<file path="src/rtl/operand_select_pipe.sv">
// Registered operand selector: one of NUM_IN data inputs or a constant-bank entry, one cycle later, valid/ready.
// Optional feature macro: OPSEL_CONST_WRITE_EN makes the constant bank runtime-writable.
module operand_select_pipe #(
    parameter int WIDTH     = 17,
    parameter int NUM_IN    = 2,
    parameter int NUM_CONST = 3,
    parameter int SEL_W     = 4,
    parameter logic [NUM_CONST*WIDTH-1:0] CONST_INIT = {17'd97, 17'd96, 17'd1}
) (
    input  logic                    Clock,
    input  logic                    ResetN,
    input  logic [NUM_IN*WIDTH-1:0] InputBus,
    input  logic [SEL_W-1:0]        Selection,
    input  logic                    InValid,
    output logic                    InReady,
    output logic [WIDTH-1:0]        Output,
    output logic                    OutValid,
    input  logic                    OutReady,
    output logic                    OutError,
    output logic [7:0]              ErrCount,
    input  logic                    ConstWrEn,
    input  logic [SEL_W-1:0]        ConstWrAddr,
    input  logic [WIDTH-1:0]        ConstWrData
);

    logic [WIDTH-1:0] bank [NUM_CONST];
    logic [WIDTH-1:0] selData;
    logic             selHit;
    logic             accept;

    assign InReady = !OutValid || OutReady;
    assign accept  = InValid && InReady;

`ifdef OPSEL_CONST_WRITE_EN
    // Writes land at the edge, so an accept in the same cycle still decodes the old entry.
    always_ff @(posedge Clock) begin
        if (!ResetN) begin
            for (int k = 0; k < NUM_CONST; k++) begin
                bank[k] <= CONST_INIT[k*WIDTH +: WIDTH];
            end
        end else if (ConstWrEn) begin
            for (int k = 0; k < NUM_CONST; k++) begin
                if (32'(ConstWrAddr) == k) begin
                    bank[k] <= ConstWrData;
                end
            end
        end
    end
`else
    logic unusedConstWr;
    assign unusedConstWr = ^{ConstWrEn, ConstWrAddr, ConstWrData};

    always_comb begin
        for (int k = 0; k < NUM_CONST; k++) begin
            bank[k] = CONST_INIT[k*WIDTH +: WIDTH];
        end
    end
`endif

    // Codes beyond the data inputs index the constant bank; anything past that is out of range.
    always_comb begin
        selData = '0;
        selHit  = 1'b0;
        for (int i = 0; i < NUM_IN; i++) begin
            if (32'(Selection) == i) begin
                selData = InputBus[i*WIDTH +: WIDTH];
                selHit  = 1'b1;
            end
        end
        for (int k = 0; k < NUM_CONST; k++) begin
            if (32'(Selection) == NUM_IN + k) begin
                selData = bank[k];
                selHit  = 1'b1;
            end
        end
    end

    always_ff @(posedge Clock) begin
        if (!ResetN) begin
            Output   <= '0;
            OutValid <= 1'b0;
            OutError <= 1'b0;
            ErrCount <= '0;
        end else begin
            if (accept) begin
                OutValid <= 1'b1;
                if (selHit) begin
                    Output   <= selData;
                    OutError <= 1'b0;
                end else begin
                    OutError <= 1'b1;
                    if (ErrCount != 8'hFF) begin
                        ErrCount <= ErrCount + 8'd1;
                    end
                end
            end else if (OutReady) begin
                OutValid <= 1'b0;
            end
        end
    end

endmodule

</file>
<file path="config.mk">
export PLATFORM = ihp-sg13g2
export DESIGN_NAME = operand_select_pipe
export DESIGN_NICKNAME = d
export VERILOG_FILES = /design/src/rtl/operand_select_pipe.sv
export SDC_FILE = /design/constraint.sdc
export NUM_CORES = 1
export LEC_CHECK = 0
export ABC_AREA = 0
export BUFFER_PORTS_ARGS = -buffer_cell sg13g2_buf_1
export CAP_MARGIN = 25
export CORE_MARGIN = 25
export CORE_UTILIZATION = 42
export DETAILED_ROUTE_END_ITERATION = 10
export PLACE_DENSITY = 0.83
export SETUP_SLACK_MARGIN = 0.4
export SYNTH_ARGS = -nofsm -noshare
export SYNTH_HDL_FRONTEND = slang
export SYNTH_SLANG_ARGS = --single-unit
</file>
<file path="constraint.sdc">
create_clock -name Clock -period 1.3 [get_ports Clock]
set_clock_uncertainty 0.2 [all_clocks]
set_input_delay 0.39 -clock Clock [delete_from_list [all_inputs] [get_ports Clock]]
set_output_delay 0.39 -clock Clock [all_outputs]
set_load 0.005 [all_outputs]
</file>
### Word-level counts from Yosys, hierarchy flattened

Index checks and enable logic that the tools add are counted.
Widths: inputs -> output; s select.

* $add $sub $neg: 1
* equal/unequal tests: 5
* muxes and demuxes: 13
* bitwise logic cells: 1
* reduce and logical (&&, ||, !) cells: 7

Operator list (number)
* $mux 17: 5
* $add 8x1->8 const B: 1
* $eq 4x2->1 const B: 2
* $mux 1: 8
* $ne 8x8->1 const B: 1
* $eq 4x1->1 const B: 1
* $eq 4x3->1 const B: 1
* $logic_not 4->1: 1
* $reduce_and 3->1: 1
* $reduce_and 2->1: 1
* $reduce_bool 2->1: 1
* $logic_and 1x1->1: 1
* $logic_not 1->1: 1
* $logic_or 1x1->1: 1
* $not 1->1: 1

* register bits after elaboration: 27
* input port bits: 64
* logic and storage cells: 31

### Logic depth before layout (Yosys ltp)

Gate-level depths: netlist of the first run.

* depth in word-level cells: 8
* gate-level depth with buffers: 7

### Worst setup path before layout of the first run

OpenSTA, ideal clock, no wires.

* kind: input to register
* start point: input port Selection[0]
* end point: register ErrCount[4]
* library setup time: 0.122 ns
* arrival time: 1.111 ns
* path slack: -0.132 ns
* stages: 6
* cells stage by stage: buf_8 > o21ai_1 > a221oi_1 > buf_2 > and4_1 > mux2_1

* cells in the longest elaborated chain, start to end: 8
* elaborated cells between the ends (all ways): 12
* classes of those cells: eq/ne (4); mux (5); bitwise (1); reduce/logical (2)

RTL lines
* from (decl): RTL line 13 `input logic [SEL_W-1:0] Selection,`
* $logic_not 4->1: RTL line 65 `if (32'(Selection) == i) begin`
* $mux 1 (2 in a row): RTL line 65
* $mux 1 (2 in a row): RTL line 71 `if (32'(Selection) == NUM_IN + k) begin`
* $mux 1 (*): RTL line 71
* $not 1->1 (no source line) (*)
* $reduce_and 3->1 (no source line) (*)
* to (signal assigned): RTL line 93 `ErrCount <= ErrCount + 8'd1;`
* to (decl): RTL line 20 `output logic [7:0] ErrCount,`

Every way passes the cells marked *; elsewhere a longest branch is shown, timed or not.
A chain may end at the register's enable or synchronous reset.

### Final worst setup path of the first run

* start point: input port Selection[0]
* end point: register Output[8]

* cells in the longest elaborated chain, start to end: 7
* elaborated cells between the ends (all ways): 16
* classes of those cells: eq/ne (4); mux (10); reduce/logical (2)

RTL lines
* $logic_not 4->1: RTL line 65
* $mux 1 (2 in a row): RTL line 65
* $mux 1 (3 in a row): RTL line 71
* $reduce_and 2->1 (no source line)
* to (signal assigned): RTL line 88 `Output <= selData;`
* to (decl): RTL line 16 `output logic [WIDTH-1:0] Output,`

Several ways; a longest one is shown, not always the timed one.

==> impl_metrics.csv, run 1 <==
group,metric,value,unit
timing,layout_setup_ws,-0.03828,ns
cells_and_area,multi_input_area,0.001379,mm²
logic_synthesis,synthesis.yosys.warnings,1,
timing,final_hold_viol_count,0,
clock_tree,tritoncts,"built",
status,run_status,"finished, violations left",
clock_tree,clock_tree.root_cell,"sg13g2_buf_4",
placed_design,dpl.cell_count,309,
worst_setup_path,worst-r2r-setup-slack,0.07,ns
power,cellPowerDensity,380.3,mW/mm²
die,tapCellCount,0,
worst_setup_path,worstSetupEndpointType,"flip-flop",
worst_setup_path,critical_path_required,1.17,ns
routing,detail_route.vias_per_cell,4.926,
logic_synthesis,synth.distinct_cells,22,
worst_setup_path,crit_type,"in2reg",
grt,grt_start_max_net_pins,9,
cells_and_area,commonest_non_fill_non_tap_cell_in_the_layout,"sg13g2_buf_1",
min_path,min_delay_worst_endpoint,"Output[4]$_SDFFE_PN0P_",
cells_and_area,seqCellArea,0.001348,mm²
worst_setup_path,critical_path.startpoint_type,"input port",
clock_tree,cts_inserted_buffers,5,
grt,total_routing_resource_utilization_after_global_routing,0.05901,
run,drv_cap,0,
logic_synthesis,synth.yosys.seq_area_share,0.4664,
die,initial_utilization,0.4378,
logic_synthesis,yosysTopAreaCell,"sg13g2_dfrbpq_1",
die,fp.coreArea,0.006477,mm²
routing,postRouteWirelength,7591,µm
placed_design,dp.final_hpwl,5751,µm
timing,worst_slew_margin_rel,0.9128,
timing,worst_slew_pin_slew,0.2186,ns
die,die_footprint,0.01747,mm²
grt,overflow,0,
placed_design,place.gp.congestion,0.5087,
logic_synthesis,synth_cells,190,
min_path,hold_path_startpoint,"Output[4]$_SDFFE_PN0P_",
status,failed_checks,"negative setup slack",
grt,number_of_global_route_vias_before_repair,1734,
logic_synthesis,synth.avg_cell_area,14.93,µm²
logic_synthesis,synth-seq-cells,27,
timing,setup_viol_count_final,20,
worst_setup_path,timing.critical_path.arrival,1.21,ns
die,ioPinCount,92,
cells_and_area,layout_common_cells,"sg13g2_buf_1, sg13g2_nand2b_1, sg13g2_buf_2, sg13g2_a21oi_1, sg13g2_tiehi",
routing,route.antenna.remaining_nets,0,
routing,first_iter_violations,69,
timing,final_max_slew_viol_count,0,
cells_and_area,fillerInstances,346,
logic_synthesis,synth_top_cells_by_area,"sg13g2_dfrbpq_1, sg13g2_a21oi_1, sg13g2_nand2b_1",
timing,period_minus_slack,1.338,ns
clock_tree,clkTransAtPathRegs,0.04,ns
clock_tree,clock_tree.buffer_depth,2,
worst_setup_path,regToRegStartpoint,"ErrCount[1]$_SDFFE_PN0P_",
placed_design,placement.io_buffers,69,
routing,routed-via-count,1719,
grt,grt_pass1_wl,11480,µm
cells_and_area,fraction_of_layout_cells_with_a_size_suffix_above_1,0.2464,
power,cellLeakagePower,152.8,nW
worst_setup_path,reg_to_reg_critical_path_endpoint,"ErrCount[3]$_SDFFE_PN0P_",
timing,hold-worst-slack,0.1199,ns
timing,grt_setup_unrepaired,"true",
min_path,hp-class,"reg2reg",
timing,fmax,747.2,MHz
cells_and_area,area_growth_syn_to_layout,57.65,%
cells_and_area,layout.cells.non_filler,349,
timing,fin_crit_sh,1.029,
routing,routedWlPerCell,21.75,µm
clock_tree,h_tree_levels,2,
logic_synthesis,synth_area,0.002836,mm²
logic_synthesis,synth_largest_type_area_fraction,0.4664,
cells_and_area,antenna_cells_inserted,0,
clock_tree,cts.sinks,27,
worst_setup_path,critPathMaxFanout,7,
worst_setup_path,reg2regPathDepth,5,
timing,fanout_violations,0,
routing,detailedRoute.firstPassIterationCount,4,
min_path,min_path_cells,2,
die,core.rowCount,21,
power,ir_drop,4.856,mV
grt,grt_antenna_before_repair,0,
routing,drc,0,
cells_and_area,layout.nets,414,
die,die_y,132.2,µm
worst_setup_path,timing.critical_path.from,"Selection[0]",
die,floorplan.die.width,132.2,µm
clock_tree,clock_insertion_delay_at_the_later_pin_of_the_skew_report,0.19,ns
routing by layer:
| layer | up-vias | GRT usage | wire length, µm |
|---|---|---|---|
| Metal5 | - | 0 | 0 |
| Metal4 | 0 | 0.002098 | 228 |
| Metal3 | 36 | 0.06931 | 2506 |
| Metal2 | 731 | 0.1781 | 4856 |
| Metal1 | 952 | - | - |
sequential cells by signal, summed over array words and instances, names as in the netlist:
signal / count
OutError: 1
OutValid: 1
ErrCount: 8
Output: 17
report_power, final:
part	internal (mW)	switching, mW
sequential	1.14	0.00733
combinational	0.136	0.101
clock	0.144	0.167
total	1.43	0.275
cell type report:
type,count,share of cell area
Clock buffer,5,0.01623
Clock inverter,1,0.001218
Inverter,7,0.008929
Multi-Input combinational cell,142,0.3084
Sequential cell,27,0.3015
Tie cell,27,0.04383
Timing Repair Buffer,140,0.3198
kinds of logic after synthesis:
logic type	after synthesis	synth area share
compound gates	42	0.1440
buf+inv	20	0.07102
flops	27	0.4664
mux	3	0.01919
other cells	1	0.002559
simple gates	97	0.2969
worst max-delay path, stage by stage:
cell	delay, ns
sg13g2_buf_8	0.06
sg13g2_o21ai_1	0.15
sg13g2_buf_2	0.13
sg13g2_and4_1	0.17
sg13g2_buf_8	0.11
sg13g2_buf_8	0.08
sg13g2_nand2b_1	0.07
sg13g2_a21oi_1	0.05
Yosys cell counts:
cell type,n
sg13g2_a21oi_1,33
sg13g2_a221oi_1,5
sg13g2_and2_1,6
sg13g2_and3_1,4
sg13g2_and3_2,1
sg13g2_and4_1,2
sg13g2_buf_1,7
sg13g2_buf_2,2
sg13g2_buf_8,4
sg13g2_dfrbpq_1,27
sg13g2_inv_1,7
sg13g2_mux2_1,3
sg13g2_nand2_1,31
sg13g2_nand2b_1,30
sg13g2_nand3_1,2
sg13g2_nand4_1,2
sg13g2_nor2_1,10
sg13g2_nor3_1,6
sg13g2_o21ai_1,4
sg13g2_or2_1,2
sg13g2_or3_1,1
sg13g2_tiehi,1
timing repair:
| item | 4_1_cts | 5_1_grt |
|---|---|---|
| endpoints found under the hold margin | 0 | 0 |
| endpoints found under the setup margin | 55 | 55 |
| hold buffers | 0 | 0 |
| setup buffers | 25 | 9 |
| pin swaps | 16 | 10 |
| gates resized for setup | 62 | 20 |
how the worst max path moves through the flow:
stage	slack, ns	cells after the start	endpoint
2_1_floorplan	-0.11	6	ErrCount[4]$_SDFFE_PN0P_
3_3_place_gp	-0.20	8	Output[8]$_SDFFE_PN0P_
3_5_place_dp	-0.26	8	Output[5]$_SDFFE_PN0P_
4_1_cts	-0.02	8	Output[4]$_SDFFE_PN0P_
5_1_grt	-0.08	8	Output[4]$_SDFFE_PN0P_
6_report	-0.04	8	Output[8]$_SDFFE_PN0P_
per-stage QoR:
step / setup TNS [ns] / util / power, mW / area [µm²] / setup WS, ns
after floorplan: -1.150 / - / 1.273 / 3137 / -0.1056
after global routing: -1.308 / 0.6902 / 1.765 / 4471 / -0.08201
after CTS: -0.2767 / 0.6583 / 1.694 / 4264 / -0.02442
after global placement: -3.986 / 0.5798 / 1.337 / 3756 / -0.2021
final: -0.5490 / 0.6902 / 1.700 / 4471 / -0.03828
after detailed placement: -5.189 / 0.5798 / 1.341 / 3756 / -0.2585
No activity file was read; power rests on OpenSTA's default activity.
==> run 2, diff against run 1 <==
Settings changed: ABC_AREA 0 to 1, CORE_UTILIZATION 42 to 41.
==> impl_metrics.csv, run 2 <==
group,metric,value,unit
routing,detailroute.wirelength.metal3,3410,µm
grt,grt_pass1_wl,11930,µm
cells_and_area,fraction_of_layout_cells_with_a_size_suffix_above_1,0.3333,
routing,route.top_layer_used,"Metal4",
routing,route.antenna.remaining_nets,0,
logic_synthesis,synth_largest_type_area_fraction,0.5078,
routing,routed-via-count,1834,
clock_tree,tritoncts,"built",
die,tapCellCount,0,
cells_and_area,registers.top_by_ff_count,"Output",
die,floorplan.die.width,129.7,µm
worst_setup_path,reg2regPathDepth,7,
logic_synthesis,synthesis.yosys.warnings,1,
worst_setup_path,critical_path_required,1.17,ns
die,die_footprint,0.01683,mm²
placed_design,dpl.cell_count,290,
placed_design,placement.io_buffers,69,
cells_and_area,antenna_cells_inserted,0,
timing,worst_slew_margin_rel,0.9072,
clock_tree,cts.sinks,27,
logic_synthesis,synth.distinct_cells,22,
worst_setup_path,critical_path.startpoint_type,"input port",
logic_synthesis,yosysTopAreaCell,"sg13g2_dfrbpq_1",
power,total_switching_power,0.3254,mW
status,run_status,"finished clean",
cells_and_area,layout.cells.non_filler,345,
die,core.rowCount,20,
worst_setup_path,timing.critical_path.arrival,1.15,ns
logic_synthesis,cell_with_the_most_instances_after_synthesis,"sg13g2_a21oi_1",
logic_synthesis,synth_comb_area_leader,"compound AO/OA/AOI/OAI gates",
cells_and_area,commonest_non_fill_non_tap_cell_in_the_layout,"sg13g2_buf_1",
timing,fin_crit_sh,0.9864,
placed_design,post-place-ws,-0.1780,ns
timing,worst_slew_pin_slew,0.2328,ns
timing,timing.setup.tns,0,ns
logic_synthesis,synth.yosys.seq_area_share,0.5078,
die,ioPinCount,92,
timing,grt_setup_unrepaired,"true",
logic_synthesis,synth_simple_gate_area_frac,0.1727,
power,clock_power_share,0.175,
power,power_switching_share,0.1785,
clock_tree,clock_insertion_delay_at_the_later_pin_of_the_skew_report,0.19,ns
routing,detailedRoute.firstPassIterationCount,4,
logic_synthesis,synth_xor_xnor_area_share,0.005572,
run,drv_cap,0,
clock_tree,h_tree_levels,2,
die,initial_utilization,0.4352,
timing,fmax,779.8,MHz
routing,metal4_length,395,µm
logic_synthesis,synth-seq-cells,27,
clock_tree,clock_tree.buffer_depth,2,
power,cell_internal_pwr,1.498,mW
timing,period_minus_slack,1.282,ns
grt,grt_antenna_before_repair,0,
cells_and_area,layout.nets,410,
grt,overflow,0,
grt,grt_start_max_net_pins,9,
logic_synthesis,multiplexer_share_of_the_synthesized_area,0,
placed_design,dp.final_hpwl,5773,µm
power,cellLeakagePower,132.4,nW
worst_setup_path,crit_type,"in2reg",
power,ir_drop,8.217,mV
logic_synthesis,synth_area,0.002605,mm²
die,fp.coreArea,0.005988,mm²
power,power.total,1.823,mW
cells_and_area,layout_common_cells,"sg13g2_buf_1, sg13g2_buf_2, sg13g2_tiehi, sg13g2_a21oi_1, sg13g2_buf_8",
clock_tree,clock_tree.root_cell,"sg13g2_buf_4",
timing,final_hold_viol_count,0,
cells_and_area,area_growth_syn_to_layout,76.39,%
logic_synthesis,synth.avg_cell_area,15.42,µm²
cells_and_area,fillerInstances,253,
routing,postRouteWirelength,8699,µm
logic_synthesis,commonest_cells_in_the_synthesized_netlist,"sg13g2_a21oi_1, sg13g2_dfrbpq_1, sg13g2_o21ai_1, sg13g2_nand2_1, sg13g2_a22oi_1",
timing,layout_setup_ws,0.01769,ns
routing,drc,0,
logic_synthesis,synth-compound-area-share,0.2331,
cells_and_area,flip_flop_count_of_the_largest_register_all_copies_and_words_added,17,
min_path,min_path_cells,2,
timing,final_max_slew_viol_count,0,
power,share_seq_of_total_power,0.652,
clock_tree,clkTransAtPathRegs,0.05,ns
clock_tree,post_cts_hold_buffer_count,0,
logic_synthesis,synth_cells,169,
min_path,hp-class,"reg2reg",
power,combinationalPowerShare,0.172,
grt,total_routing_resource_utilization_after_global_routing,0.06251,
power,cellPowerDensity,396.7,mW/mm²
routing,drt-metal2-wl,4893,µm
routing,first_iter_violations,129,
clock_tree,cts_inserted_buffers,5,
cells_and_area,post-route-util,0.7676,
routing,routedWlPerCell,25.21,µm
placed_design,place.gp.congestion,0.5718,
die,die_y,129.7,µm
routing,detail_route.vias_per_cell,5.316,
logic_synthesis,synth_flop_cell,"sg13g2_dfrbpq_1",
cells_and_area,biggestRegsByFlops,"Output (17), ErrCount (8)",
worst_setup_path,worstSetupEndpointType,"flip-flop",
timing,setup_viol_count_final,0,
timing,fanout_violations,0,
grt,number_of_global_route_vias_before_repair,1724,
logic_synthesis,synth_top_cells_by_area,"sg13g2_dfrbpq_1, sg13g2_a21oi_1, sg13g2_o21ai_1",
worst_setup_path,critPathMaxFanout,5,
[run 2: changes by cell type after synthesis, moves of 14 or more]
cell             change
sg13g2_o21ai_1      +14
sg13g2_nand2b_1     -29
sg13g2_a22oi_1      +14
sg13g2_nand2_1      -14
[run 2: metrics by stage]
step / cell area, µm² / hold WS (ns)
5_1_grt: 4596 / 0.1291
6_report: 4596 / 0.1109
4_1_cts: 4266 / 0.1037
3_5_place_dp: 3536 / 0.09880
2_1_floorplan: 2850 / 0.08313
3_3_place_gp: 3536 / 0.08703
[run 2: critical path: stages]
cell            delay [ns]
sg13g2_buf_16         0.05
sg13g2_buf_8          0.06
sg13g2_inv_8          0.02
sg13g2_nor2_2         0.05
sg13g2_nand2_2        0.09
sg13g2_a21oi_2        0.14
sg13g2_buf_2          0.12
sg13g2_buf_8          0.07
sg13g2_o21ai_1        0.07
sg13g2_a21oi_1        0.08
[run 2: layout make-up]
class	instances	area (µm²)	share of cell area
tie	27	196.0	0.04264
timing repair buffer	153	1695	0.3687
clock inverter	1	5.443	0.001184
inverter	15	119.8	0.02606
sequential	27	1352	0.2941
clock buffer	5	72.58	0.01579
multi-input combinational	117	1156	0.2515
[run 2: cells by family after synthesis]
family / Yosys count
DFF: 27
other: 1
and+or+nand+nor: 53
buffers and inverters: 24
AOI/OAI and AO/OA: 63
xor gates and xnor gates: 1
[run 2: power groups by stage]
stage | clock, mW | combinational, mW | sequential (mW)
3_5_place_dp | 0 | 0.178 | 1.20
3_3_place_gp | 0 | 0.173 | 1.20
4_1_cts | 0.328 | 0.256 | 1.18
5_1_grt | 0.356 | 0.341 | 1.19
2_1_floorplan | 0 | 0.0877 | 1.20
6_report | 0.319 | 0.314 | 1.19
[run 2: path summary, 6_finish.rpt]
check,from,to,slack [ns]
max,Selection[2],Output[11]$_SDFFE_PN0P_,0.02
min,ErrCount[3]$_SDFFE_PN0P_,ErrCount[3]$_SDFFE_PN0P_,0.11
max reg2reg,ErrCount[3]$_SDFFE_PN0P_,ErrCount[6]$_SDFFE_PN0P_,0.11
min reg2reg,ErrCount[3]$_SDFFE_PN0P_,ErrCount[3]$_SDFFE_PN0P_,0.11
[run 2: layer usage]
layer	vias to the layer above	GRT usage
Metal5	-	0
Metal4	0	0.0007937
Metal3	77	0.09184
Metal2	830	0.1659
Metal1	927	-
[run 2: what timing repair did]
| item | in CTS | in global routing |
|---|---|---|
| setup buffers | 34 | 15 |
| pin swaps | 15 | 14 |
| gates cloned | 0 | 0 |
| resized for setup | 79 | 27 |
| endpoints found under the setup margin | 55 | 54 |
| endpoints found under the hold margin | 0 | 0 |
==> run 3, diff against run 2 <==
Settings changed: ABC_AREA 1 to 0, CORE_MARGIN 25 to not set, CORE_UTILIZATION 41 to 42, PLACE_DENSITY 0.83 to 0.78.
==> impl_metrics.csv, run 3 (same netlist as run 1, synthesis figures left out) <==
group,metric,value,unit
worst_setup_path,critical_path.startpoint_type,"input port",
worst_setup_path,critPathMaxFanout,4,
timing,period_minus_slack,1.377,ns
power,cellPowerDensity,374.5,mW/mm²
worst_setup_path,regToRegStartpoint,"ErrCount[0]$_SDFFE_PN0P_",
clock_tree,h_tree_levels,2,
routing,routed-via-count,1880,
timing,timing.setup.tns,-0.3970,ns
grt,grt_start_max_net_pins,9,
worst_setup_path,reg_to_reg_critical_path_endpoint,"ErrCount[2]$_SDFFE_PN0P_",
timing,hold-worst-slack,0.1373,ns
routing,drt-metal2-wl,4754,µm
routing,routedWlPerCell,22.27,µm
worst_setup_path,worstSetupEndpointType,"flip-flop",
timing,worst_slew_margin_rel,0.9107,
worst_setup_path,timing.critical_path.arrival,1.24,ns
timing,worst_slew_pin_slew,0.2240,ns
die,floorplan.die.width,117.2,µm
die,tapCellCount,0,
die,core.rowCount,21,
worst_setup_path,critical_path_required,1.17,ns
grt,global_route.peak_usage_layer,"Metal2",
cells_and_area,registers.top_by_ff_count,"Output",
die,fp.coreArea,0.006477,mm²
cells_and_area,antenna_cells_inserted,0,
clock_tree,clkTransAtPathRegs,0.05,ns
timing,final_hold_viol_count,0,
placed_design,dp.final_hpwl,5260,µm
timing,layout_setup_ws,-0.07683,ns
grt,grtUsagemetal4,0,
timing,fmax,726.3,MHz
die,ioPinCount,92,
cells_and_area,commonest_non_fill_non_tap_cell_in_the_layout,"sg13g2_buf_1",
routing,detail_route.vias_per_cell,5.193,
die,die_y,117.2,µm
run,drv_cap,0,
status,run_status,"finished, violations left",
cells_and_area,layout.nets,427,
power,cellLeakagePower,149.1,nW
cells_and_area,biggestRegsByFlops,"Output (17), ErrCount (8)",
min_path,hold_path_startpoint,"Output[5]$_SDFFE_PN0P_",
cells_and_area,layout.cells.non_filler,362,
grt,total_routing_resource_utilization_after_global_routing,0.07417,
grt,global_route.usage.metal2,0.2179,
routing,detailroute.wirelength.metal3,2850,µm
timing,fin_crit_sh,1.059,
clock_tree,clock_tree.root_cell,"sg13g2_buf_4",
timing,setup_viol_count_final,8,
cells_and_area,fraction_of_layout_cells_with_a_size_suffix_above_1,0.2956,
min_path,min_delay_worst_endpoint,"Output[5]$_SDFFE_PN0P_",
clock_tree,clock_insertion_delay_at_the_later_pin_of_the_skew_report,0.20,ns
power,ir_drop,6.555,mV
routing,route.antenna.remaining_nets,0,
grt,grtUsagemetal3,0.09534,
worst_setup_path,worst-r2r-setup-slack,0,ns
min_path,min_path_cells,2,
placed_design,dpl.cell_count,311,
die,initial_utilization,0.4378,
timing,fanout_violations,0,
clock_tree,clock_tree.buffer_depth,2,
cells_and_area,flip_flop_count_of_the_largest_register_all_copies_and_words_added,17,
routing,first_iter_violations,89,
grt,overflow,0,
grt,number_of_global_route_vias_before_repair,1740,
clock_tree,cts_inserted_buffers,5,
clock_tree,tritoncts,"built",
cells_and_area,layout_common_cells,"sg13g2_buf_1, sg13g2_buf_2, sg13g2_nand2b_1, sg13g2_tiehi, sg13g2_a21oi_1",
routing,metal4_length,428,µm
routing,detailedRoute.firstPassIterationCount,4,
worst_setup_path,crit_type,"in2reg",
min_path,hp-class,"reg2reg",
timing,grt_setup_unrepaired,"true",
worst_setup_path,reg2regPathDepth,4,
routing,postRouteWirelength,8063,µm
clock_tree,cts.sinks,27,
die,die_footprint,0.01373,mm²
grt,grt_antenna_before_repair,0,
grt,grt_pass1_wl,11330,µm
placed_design,place.gp.congestion,0.5198,
status,failed_checks,"negative setup slack",
cells_and_area,area_growth_syn_to_layout,64.88,%
placed_design,placement.io_buffers,69,
routing,drc,0,
timing,final_max_slew_viol_count,0,
==> run 3: how the worst max path moves through the flow <==
stage                      start                  endpoint
floorplan           Selection[0]  ErrCount[4]$_SDFFE_PN0P_
global placement    Selection[0]    Output[7]$_SDFFE_PN0P_
detailed placement  Selection[0]    Output[7]$_SDFFE_PN0P_
CTS                     OutReady                   InReady
global route            OutReady     OutValid$_SDFFE_PN0P_
finish                  OutReady  ErrCount[7]$_SDFFE_PN0P_
==> run 3: where the power goes <==
part	switching [mW]	internal (mW)
registers	0.00797	1.14
logic	0.117	0.157
clock network	0.179	0.145
total	0.304	1.45
==> run 3: cell type report <==
cell class / instances / area, µm²
Fill cell: 312 / 1802
Timing Repair Buffer: 153 / 1575
Multi-Input combinational cell: 142 / 1442
Sequential cell: 27 / 1343
Tie cell: 27 / 196.0
Clock buffer: 5 / 72.58
Inverter: 7 / 41.73
Clock inverter: 1 / 5.443
==> run 3: per-layer routing <==
metal | share of wire | vias up
Metal1 | - | 973
Metal2 | 0.59 | 818
Metal3 | 0.35 | 86
Metal4 | 0.053 | 3
Metal5 | 0.0037 | -
==> run 3: worst max-delay path: stages <==
cell,delay [ns]
sg13g2_buf_16,0.05
sg13g2_buf_1,0.08
sg13g2_inv_2,0.04
sg13g2_a221oi_1,0.17
sg13g2_buf_2,0.15
sg13g2_buf_8,0.09
sg13g2_nand3_1,0.09
sg13g2_buf_1,0.09
sg13g2_o21ai_1,0.09
==> run 3: stage by stage <==
step	worst slack, ns	cell area [µm²]	power [mW]	util
floorplan	-0.1056	3137	1.273	-
global placement	-0.2139	3759	1.336	0.5804
detailed placement	-0.2420	3759	1.341	0.5804
CTS	-0.04061	4384	1.711	0.6768
global route	-0.1095	4676	1.812	0.7218
finish	-0.07683	4676	1.751	0.7218
==> run 3: timing repair <==
| item | in CTS | in global routing |
|---|---|---|
| pin swaps | 23 | 15 |
| setup endpoints to repair | 55 | 55 |
| hold buffers | 0 | 0 |
| setup buffers | 33 | 12 |
| resized for setup | 69 | 33 |
| cloned | 0 | 0 |
